--- src/rtl/systolic_array_controller.sv ---
// Batch sequencer for a systolic array: weight-load pulse, skewed activation feed, deskewed results.
// Optional SYSTOLIC_CTRL_PERF_EN adds stall and batch cycle counters.
module systolic_array_controller #(
  parameter int SYSTOLIC_ARRAY_ROWS = 8,
  parameter int SYSTOLIC_ARRAY_COLS = 8,
  parameter int FIXED_POINT_WIDTH   = 16,
  parameter int SUM_WIDTH           = FIXED_POINT_WIDTH + 7,
  parameter int VEC_COUNT_WIDTH     = 10
) (
  input  logic                                           clk_in,
  input  logic                                           rst_n_in,
  input  logic                                           start_in,
  input  logic [VEC_COUNT_WIDTH-1:0]                     num_vectors_in,
  output logic                                           busy_out,
  output logic                                           done_out,
  output logic                                           weights_valid_out,
  input  logic                                           act_valid_in,
  input  logic [SYSTOLIC_ARRAY_ROWS*FIXED_POINT_WIDTH-1:0] act_in,
  output logic                                           act_ready_out,
  output logic [SYSTOLIC_ARRAY_ROWS*FIXED_POINT_WIDTH-1:0] array_act_out,
  input  logic [SYSTOLIC_ARRAY_COLS*SUM_WIDTH-1:0]       array_sum_in,
  output logic                                           result_valid_out,
  output logic [SYSTOLIC_ARRAY_COLS*SUM_WIDTH-1:0]       result_out
`ifdef SYSTOLIC_CTRL_PERF_EN
  ,
  output logic [31:0]                                    stall_cycles_out,
  output logic [31:0]                                    batch_cycles_out
`endif
);

  localparam int ROWS = SYSTOLIC_ARRAY_ROWS;
  localparam int COLS = SYSTOLIC_ARRAY_COLS;
  localparam int FPW  = FIXED_POINT_WIDTH;
  localparam int SW   = SUM_WIDTH;
  localparam int LAT  = ROWS + COLS;
  localparam logic [VEC_COUNT_WIDTH-1:0] VEC_ONE = 1;

  typedef enum logic [2:0] {IDLE, LOAD, STREAM, DRAIN, DONE} state_t;

  state_t                     state_reg, state_next;
  logic [VEC_COUNT_WIDTH-1:0] count_reg;
  logic [VEC_COUNT_WIDTH-1:0] issued_reg;
  logic [LAT-1:0]             vline_reg;
  logic                       accept;
  logic                       issue;
  logic [ROWS*FPW-1:0]        issue_vec;

  assign accept            = (state_reg == IDLE) && start_in;
  assign busy_out          = (state_reg == LOAD) || (state_reg == STREAM) || (state_reg == DRAIN);
  assign done_out          = (state_reg == DONE);
  assign weights_valid_out = (state_reg == LOAD);
  assign act_ready_out     = (state_reg == STREAM) && (issued_reg < count_reg);
  assign issue             = act_valid_in && act_ready_out;
  assign issue_vec         = issue ? act_in : '0;
  assign result_valid_out  = vline_reg[LAT-1];

  always_ff @(posedge clk_in or negedge rst_n_in) begin
    if (!rst_n_in) begin
      state_reg  <= IDLE;
      count_reg  <= '0;
      issued_reg <= '0;
      vline_reg  <= '0;
    end else begin
      state_reg <= state_next;
      vline_reg <= {vline_reg[LAT-2:0], issue};
      if (accept) begin
        count_reg  <= num_vectors_in;
        issued_reg <= '0;
      end else if (issue) begin
        issued_reg <= issued_reg + VEC_ONE;
      end
    end
  end

  // Leave STREAM on the cycle of the final issue so no idle STREAM cycle follows it.
  always_comb begin
    state_next = state_reg;
    case (state_reg)
      IDLE:    if (start_in) state_next = LOAD;
      LOAD:    state_next = (count_reg == '0) ? DONE : STREAM;
      STREAM:  if (issue && ((issued_reg + VEC_ONE) == count_reg)) state_next = DRAIN;
      DRAIN:   if (vline_reg == '0) state_next = DONE;
      DONE:    state_next = IDLE;
      default: state_next = IDLE;
    endcase
  end

  genvar gi;
  generate
    for (gi = 0; gi < ROWS; gi++) begin : g_skew
      if (gi == 0) begin : g_direct
        assign array_act_out[FPW-1:0] = issue_vec[FPW-1:0];
      end else begin : g_delay
        logic [FPW-1:0] skew_reg [gi];
        always_ff @(posedge clk_in or negedge rst_n_in) begin
          if (!rst_n_in) begin
            for (int k = 0; k < gi; k++) skew_reg[k] <= '0;
          end else begin
            skew_reg[0] <= issue_vec[gi*FPW +: FPW];
            for (int k = 1; k < gi; k++) skew_reg[k] <= skew_reg[k-1];
          end
        end
        assign array_act_out[gi*FPW +: FPW] = skew_reg[gi-1];
      end
    end

    for (gi = 0; gi < COLS; gi++) begin : g_deskew
      localparam int DEPTH = COLS - 1 - gi;
      logic [SW-1:0] aligned;
      logic [SW-1:0] res_reg;
      if (DEPTH == 0) begin : g_direct
        assign aligned = array_sum_in[gi*SW +: SW];
      end else begin : g_delay
        logic [SW-1:0] dly_reg [DEPTH];
        always_ff @(posedge clk_in or negedge rst_n_in) begin
          if (!rst_n_in) begin
            for (int k = 0; k < DEPTH; k++) dly_reg[k] <= '0;
          end else begin
            dly_reg[0] <= array_sum_in[gi*SW +: SW];
            for (int k = 1; k < DEPTH; k++) dly_reg[k] <= dly_reg[k-1];
          end
        end
        assign aligned = dly_reg[DEPTH-1];
      end
      always_ff @(posedge clk_in or negedge rst_n_in) begin
        if (!rst_n_in) res_reg <= '0;
        else           res_reg <= aligned;
      end
      assign result_out[gi*SW +: SW] = res_reg;
    end
  endgenerate

`ifdef SYSTOLIC_CTRL_PERF_EN
  always_ff @(posedge clk_in or negedge rst_n_in) begin
    if (!rst_n_in) begin
      stall_cycles_out <= '0;
      batch_cycles_out <= '0;
    end else if (accept) begin
      stall_cycles_out <= '0;
      batch_cycles_out <= '0;
    end else begin
      if ((state_reg == STREAM) && !issue && (stall_cycles_out != '1))
        stall_cycles_out <= stall_cycles_out + 32'd1;
      if ((busy_out || done_out) && (batch_cycles_out != '1))
        batch_cycles_out <= batch_cycles_out + 32'd1;
    end
  end
`endif

endmodule
--- config.mk ---
export PLATFORM = ihp-sg13g2
export DESIGN_NAME = systolic_array_controller
export DESIGN_NICKNAME = d
export VERILOG_FILES = /design/src/rtl/systolic_array_controller.sv
export SDC_FILE = /design/constraint.sdc
export NUM_CORES = 1
export LEC_CHECK = 0
export BUFFER_PORTS_ARGS = -buffer_cell sg13g2_buf_1
export CORE_AREA = 35 35 396 399
export DETAILED_ROUTE_END_ITERATION = 8
export DIE_AREA = 0 0 431 434
export HOLD_SLACK_MARGIN = 0.02
export PLACE_DENSITY = 0.8
export SLEW_MARGIN = 20
export SYNTH_ARGS = -nofsm -noshare
export SYNTH_HDL_FRONTEND = slang
export SYNTH_SLANG_ARGS = --single-unit
--- constraint.sdc ---
create_clock -name clk_in -period 1.6 [get_ports clk_in]
set_clock_uncertainty 0.15 [all_clocks]
set_input_delay 0.24 -clock clk_in [delete_from_list [all_inputs] [get_ports clk_in]]
set_output_delay 0.24 -clock clk_in [all_outputs]
set_load 0.005 [all_outputs]
==> run_results.csv, run 1 <==
group,metric,value,unit
detailed_routing,routedLengthmetal2,90.6,mm
setup_path,worstSetupStartpoint,"issued_reg[3]",
layout,fillCellCount,4262,
layout,final_cell_count_no_fill,3223,
setup_path,crit_path_frequent_cell,"a21oi_2",
run_status,status,"complete, but fails checks",
detailed_routing,vias,19800,
global_route,grt_busiest_layer,"Metal2",
setup_path,r2r_start,"issued_reg[3]",
setup_path,arrival,1.72,ns
synth,syn_nets,2081,
synth,synth_area_leaders,"dfrbpq_1 (94%), and2_1 (1.8%), buf_1 (1.2%)",
synth,ys.flop_type,"dfrbpq_1",
die,core.rowCount,95,
placed_design,hpwl,90.3,mm
run,drv_cap,0,
cts,numCtsBuffers,214,
synth,ys_types,31,
synth,ys_seq_elements,1315,
cts,clockBufferDepth,4,
die,fp.dieW,431,um
cts,cts-root-buf,"buf_16",
timing,fin_ws,-0.510,ns
timing,tightestPinTransition,0.285,ns
setup_path,r2r_slack,-0.12,ns
layout,largest_reg_flops,483,
timing,slew_viol_final,0,
detailed_routing,routed_wl,144,mm
die,start_util,0.529,
die,die_area,187000,sq um
global_route,grt_max_degree,17,
setup_path,crit_chain,"nor2b_2, o21ai_1, a21oi_2, or3_1, a21oi_2, buf_8, buf_16, and2_1, buf_2",
setup_path,crit_slowest_cell,"dfrbpq_2",
timing,rsz0062_at_grt,"yes",
global_route,grt_overflow,0,
detailed_routing,wl_metal4,4.27,mm
setup_path,crit_fanout,8,
global_route,metal3_usage,0.114,
detailed_routing,wl_metal3,49.2,mm
setup_path,reg2reg_to,"g_skew[1].g_delay.skew_reg[10]",
synth,synth.avg_cell_area,39.1,sq um
synth,ys_warn_count,1,
placed_design,port_buffers,642,
power,power.leakage,3380,nW
die,io_pins,643,
detailed_routing,dr.pass1.iters,5,
detailed_routing,drc,0,
synth,synth_top_area_share,0.940,
detailed_routing,dr.first_iter.drc_count,1203,
synth,synthMostInstantiatedCell,"dfrbpq_1",
global_route,antenna_found_initial,2,
setup_path,path_class,"flip-flop to primary output",
detailed_routing,final_antenna_net_count,0,
run_status,violations,"fanout limit, setup timing",
global_route,track_usage,0.0945,
synth,synth_largest_area_cell,"dfrbpq_1",
power,powerDensity,907,nW/um^2
timing,max_slew_margin,0.886,
placed_design,gp_congestion,0.615,
power,ir_drop,0.0108,V
setup_path,required,1.21,ns
die,core_area,130000,sq um
setup_path,cp-end-kind,"primary output",
layout,nNetsFinal,3545,
setup_path,critPathCapture,"array_act_out[2]",
synth,seq_area_frac_synth,0.940,
cts,path_clk_slew,0.02,ns
synth,netlist_top_cells_count,"dfrbpq_1 (1,315), and2_1 (136), buf_1 (118), nor2_1 (22), a21oi_1 (17)",
detailed_routing,viasPerCell,6.13,
cts,htreeDepth,5,
cts,cts_sinks,1315,
setup_path,start_kind,"flip-flop",
global_route,use_metal4,0.00291,
setup_path,crit_path_max_incr_delay,0.20,ns
timing,period_minus_slack,2.11,ns
die,die_h,434,um
timing,max_freq,474,MHz
synth,syn-instance-count,1755,
power,total_power,83.5,mW
detailed_routing,detail_route.wl_per_cell,44.8,um
worst_hold_path,hold_class,"flip-flop to flip-flop",
layout,area_growth,34.3,%
timing,drv_fanout,1,
placed_design,placed_cells_incl_taps,2592,
cts,cts_tree,"done",
die,nWellTaps,0,
layout,diodes,0,
synth,syn_area,68500,sq um
setup_path,reg2reg_depth,10,
global_route,metal2_usage,0.276,
timing,setup_viol,96,
global_route,grt_pass1_vias,20000,
layout,layout-drive-gt1-share,0.127,
timing,period_share,1.32,
timing,hold_viol,0,
global_route,grt_pass1_wl,194,mm
cts,clk_latency,0.43,ns
worst min-delay path by stage:
| stage | start | endpoint | slack, ns | depth (start not counted) |
|---|---|---|---|---|
| after global placement | g_deskew[5].g_delay.dly_reg[44] | g_deskew[5].aligned[21] | 0.03 | 0 |
| after global routing | array_sum_in[12] | g_deskew[0].g_delay.dly_reg[150] | -0.09 | 2 |
| after CTS | g_deskew[0].g_delay.dly_reg[67] | g_deskew[0].g_delay.dly_reg[44] | 0.02 | 0 |
| final | g_skew[5].g_delay.skew_reg[69] | g_skew[5].g_delay.skew_reg[53] | 0.03 | 0 |
| after floorplan | g_skew[6].g_delay.skew_reg[20] | array_act_out[100] | 0.03 | 0 |
| after detailed placement | g_skew[6].g_delay.skew_reg[20] | array_act_out[100] | 0.03 | 0 |
cell type report:
class	count	area, sq um	share of cell area
Clock buffer	220	9980	0.108
Sequential cell	1315	64400	0.700
Multi-Input combinational cell	295	2930	0.0318
Inverter	10	54.4	0.000591
Timing Repair Buffer	1383	14700	0.159
cell usage in the layout (no fill, tap or decap), types with 5 or more instances in the layout:
cell type and n:
dfrbpq_1 1309, buf_1 819, dlygate4sd3_1 394, buf_16 223
and2_1 133, buf_2 109, buf_8 37, buf_4 21
nor2_1 20, nand2b_1 16, mux2_1 16, a21oi_1 14
nand2_1 11, nor4_1 11, inv_1 10, nand4_1 10
nand3_1 9, o21ai_1 8, dfrbpq_2 6, nor2b_1 5
nor3_1 5, or2_1 5
critical path: cells and delay by family (launching register included):
family          cells  cell delay [ns]
simple gates        3             0.39
flops               1             0.20
buf+inv             3             0.31
compound gates      3             0.38
report_power, final:
| part | switching [mW] | internal [mW] |
|---|---|---|
| clock | 9.87 | 20.0 |
| combinational | 2.24 | 2.18 |
| sequential | 0.835 | 48.4 |
what timing repair did:
item | in CTS | in global routing
endpoints found under the hold margin | 318 | 79
pin swaps | 13 | 16
setup buffers | 7 | 11
endpoints found under the setup margin | 105 | 126
hold buffers | 316 | 78
gates resized for setup | 35 | 32
routing by layer:
layer,vias up,part of all wire
Metal2,9634,0.63
Metal1,9614,-
Metal3,500,0.34
Metal4,8,0.030
Metal5,-,0.0014
kinds of logic after synthesis:
kind of cell | count (synthesis) | share of synthesized area
DFF | 1315 | 0.940
muxes | 16 | 0.00424
and+or+nand+nor | 239 | 0.0317
buffers and inverters | 145 | 0.0181
xor gates and xnor gates | 6 | 0.00127
AOI/OAI and AO/OA | 34 | 0.00495
stage by stage:
| stage | cell area, sq um | util | worst slack [ns] | setup TNS, ns | hold WS (ns) |
|---|---|---|---|---|---|
| global placement | 75200 | 0.580 | -0.0211 | -0.354 | 0.0337 |
| global route | 92100 | 0.710 | -0.792 | -32.58 | -0.0928 |
| detailed placement | 75300 | 0.581 | -0.141 | -7.48 | 0.0342 |
| finish | 92100 | 0.710 | -0.510 | -12.54 | 0.0321 |
| floorplan | 68500 | - | 0.0449 | 0 | 0.0336 |
| CTS | 90500 | 0.699 | -0.447 | -8.01 | 0.0206 |
No activity file was read; power rests on OpenSTA's default activity.
==> inputs of run 2 (changes only) <==
==> constraint.sdc (replaced) <==
create_clock -name clk_in -period 1.6 [get_ports clk_in]
set_clock_uncertainty 0.15 [all_clocks]
set_input_delay 0.08 -clock clk_in [delete_from_list [all_inputs] [get_ports clk_in]]
set_output_delay 0.08 -clock clk_in [all_outputs]
set_load 0.005 [all_outputs]
==> run 2 against run 1 <==
Effect of this change: the flow still finishes with violations (fanout limit, setup timing); fmax grew 12%; cell area grew 3.9%; global-route usage up 0.87 points; sequential share of layout area decreased by 2.6 points; via count up 6.9%; critical path depth is the same; worst hold slack lost 0.00066 ns; clock power about the same; sequential cell count did not move; critical path type unchanged; largest cell class unchanged; largest power group unchanged; highest routed layer unchanged.
==> run_results.csv, run 2 (synthesis gave the netlist of run 1 again) <==
group,metric,value,unit
run_status,status,"complete, but fails checks",
run_status,violations,"fanout limit, setup timing",
global_route,grt_max_degree,17,
layout,final_cell_count_no_fill,3438,
timing,hold_viol,0,
timing,drv_fanout,1,
placed_design,hpwl,90.4,mm
cts,clockBufferDepth,4,
setup_path,cp-end-kind,"primary output",
setup_path,crit_chain,"xnor2_1, nand4_1, a21oi_2, or3_1, a21oi_2, buf_8, buf_8, and2_1, buf_2",
global_route,grt_pass1_vias,21900,
layout,final_cell_mix,"dfrbpq_1 (1,302), buf_1 (837), dlygate4sd3_1 (593), buf_16 (223), and2_1 (130)",
detailed_routing,dr.pass1.iters,4,
die,die_area,187000,sq um
timing,period_minus_slack,1.89,ns
power,powerDensity,879,nW/um^2
timing,max_freq,530,MHz
detailed_routing,viasPerCell,6.14,
detailed_routing,dr.first_iter.drc_count,1534,
layout,utilization,0.738,
setup_path,path_class,"flip-flop to primary output",
layout,nNetsFinal,3759,
timing,rsz0062_at_grt,"yes",
run,drv_cap,0,
die,core_area,130000,sq um
cts,path_clk_slew,0.03,ns
layout,largest_reg_flops,483,
detailed_routing,final_antenna_net_count,0,
timing,hold_ws,0.0314,ns
placed_design,gp_congestion,0.620,
global_route,track_usage,0.103,
timing,fin_ws,-0.287,ns
layout,final_common_cell,"dfrbpq_1",
placed_design,post-place-ws,-0.108,ns
power,power.leakage,3250,nW
layout,stdcell_area,95700,sq um
power,ir_drop,0.0148,V
placed_design,placed_cells_incl_taps,2583,
cts,numCtsBuffers,214,
setup_path,crit_buf_inv,3,
setup_path,crit_fanout,7,
power,total_power,84.1,mW
die,core.rowCount,95,
timing,max_slew_margin,0.837,
placed_design,dpl_cell_area,75200,sq um
global_route,antenna_found_initial,2,
timing,slew_viol_final,0,
die,start_util,0.529,
die,die_h,434,um
placed_design,port_buffers,642,
timing,tightestPinTransition,0.410,ns
setup_path,crit_path_max_incr_delay,0.21,ns
cts,clk_latency,0.41,ns
die,fp.dieW,431,um
detailed_routing,detail_route.wl_per_cell,44.7,um
timing,setup_tns,-8.27,ns
setup_path,required,1.37,ns
layout,layout-drive-gt1-share,0.122,
timing,period_share,1.18,
layout,area_growth,39.6,%
setup_path,arrival,1.66,ns
setup_path,start_kind,"flip-flop",
setup_path,crit_slowest_cell,"dfrbpq_2",
cts,cts_tree,"done",
detailed_routing,vias,21100,
cts,htreeDepth,5,
worst_hold_path,hold_class,"flip-flop to flip-flop",
die,io_pins,643,
cts,cts-root-buf,"buf_16",
setup_path,crit_family,"simple AND/OR/NAND/NOR gates",
detailed_routing,routed_wl,154,mm
detailed_routing,drc,0,
global_route,grt_overflow,0,
global_route,grt_pass1_wl,212,mm
cts,cts_sinks,1315,
die,nWellTaps,0,
timing,setup_viol,72,
## run 2: cell types whose count changed in the layout (fill, tap and decap cells not counted), moves of 3 or more
cell	before	now
dfrbpq_1	1309	1302
nor4_1	11	8
dlygate4sd3_1	394	593
and2_2	3	6
dfrbpq_2	6	13
buf_8	37	50
buf_2	109	96
buf_1	819	837
nor4_2	0	3
buf_4	21	18
and2_1	133	130
## run 2: layout make-up
cell class | count | area, sq um
multi-input cells | 295 | 2970
clock buffers | 220 | 9980
flip-flops and latches | 1315 | 64400
fillers | 3977 | 34000
diodes | 1 | 5.44
repair buffers | 1597 | 18200
inverters | 10 | 56.2
## run 2: metal layers
layer / track usage / routed length, um
Metal5: 0 / 15
Metal3: 0.122 / 51600
Metal2: 0.301 / 95500
Metal4: 0.00748 / 6710
## run 2: final timing paths
check                                           startpoint                              end  slack, ns  cells after the start
max                                           count_reg[3]                 array_act_out[6]      -0.29                      9
min                        g_deskew[2].g_delay.dly_reg[57]  g_deskew[2].g_delay.dly_reg[34]       0.03                      0
max reg2reg                                   count_reg[3]   g_skew[5].g_delay.skew_reg[69]      -0.10                     11
min reg2reg                g_deskew[2].g_delay.dly_reg[57]  g_deskew[2].g_delay.dly_reg[34]       0.03                      0
max in group asynchronous                         rst_n_in           g_deskew[6].aligned[6]       0.15                      6
min in group asynchronous                         rst_n_in  g_deskew[2].g_delay.dly_reg[42]       0.46                      3
## run 2: repair_timing
action,4_1_cts,5_1_grt
hold endpoints to repair,329,24
cloned,0,0
gates resized for setup,56,41
endpoints found under the setup margin,112,134
pin swaps,22,17
setup buffers,62,12
hold buffers,571,22
## run 2: power breakdown
group	switching (mW)	internal, mW
registers	0.871	48.4
clock network	9.87	20.0
logic	2.39	2.57
## run 2: worst register-to-register path, delay by kind of cell, from the launching register on
kind,cells,stage delay [ns]
buf+inv,5,0.46
simple gates,3,0.39
flops,1,0.21
compound gates,2,0.21
xor+xnor,1,0.16
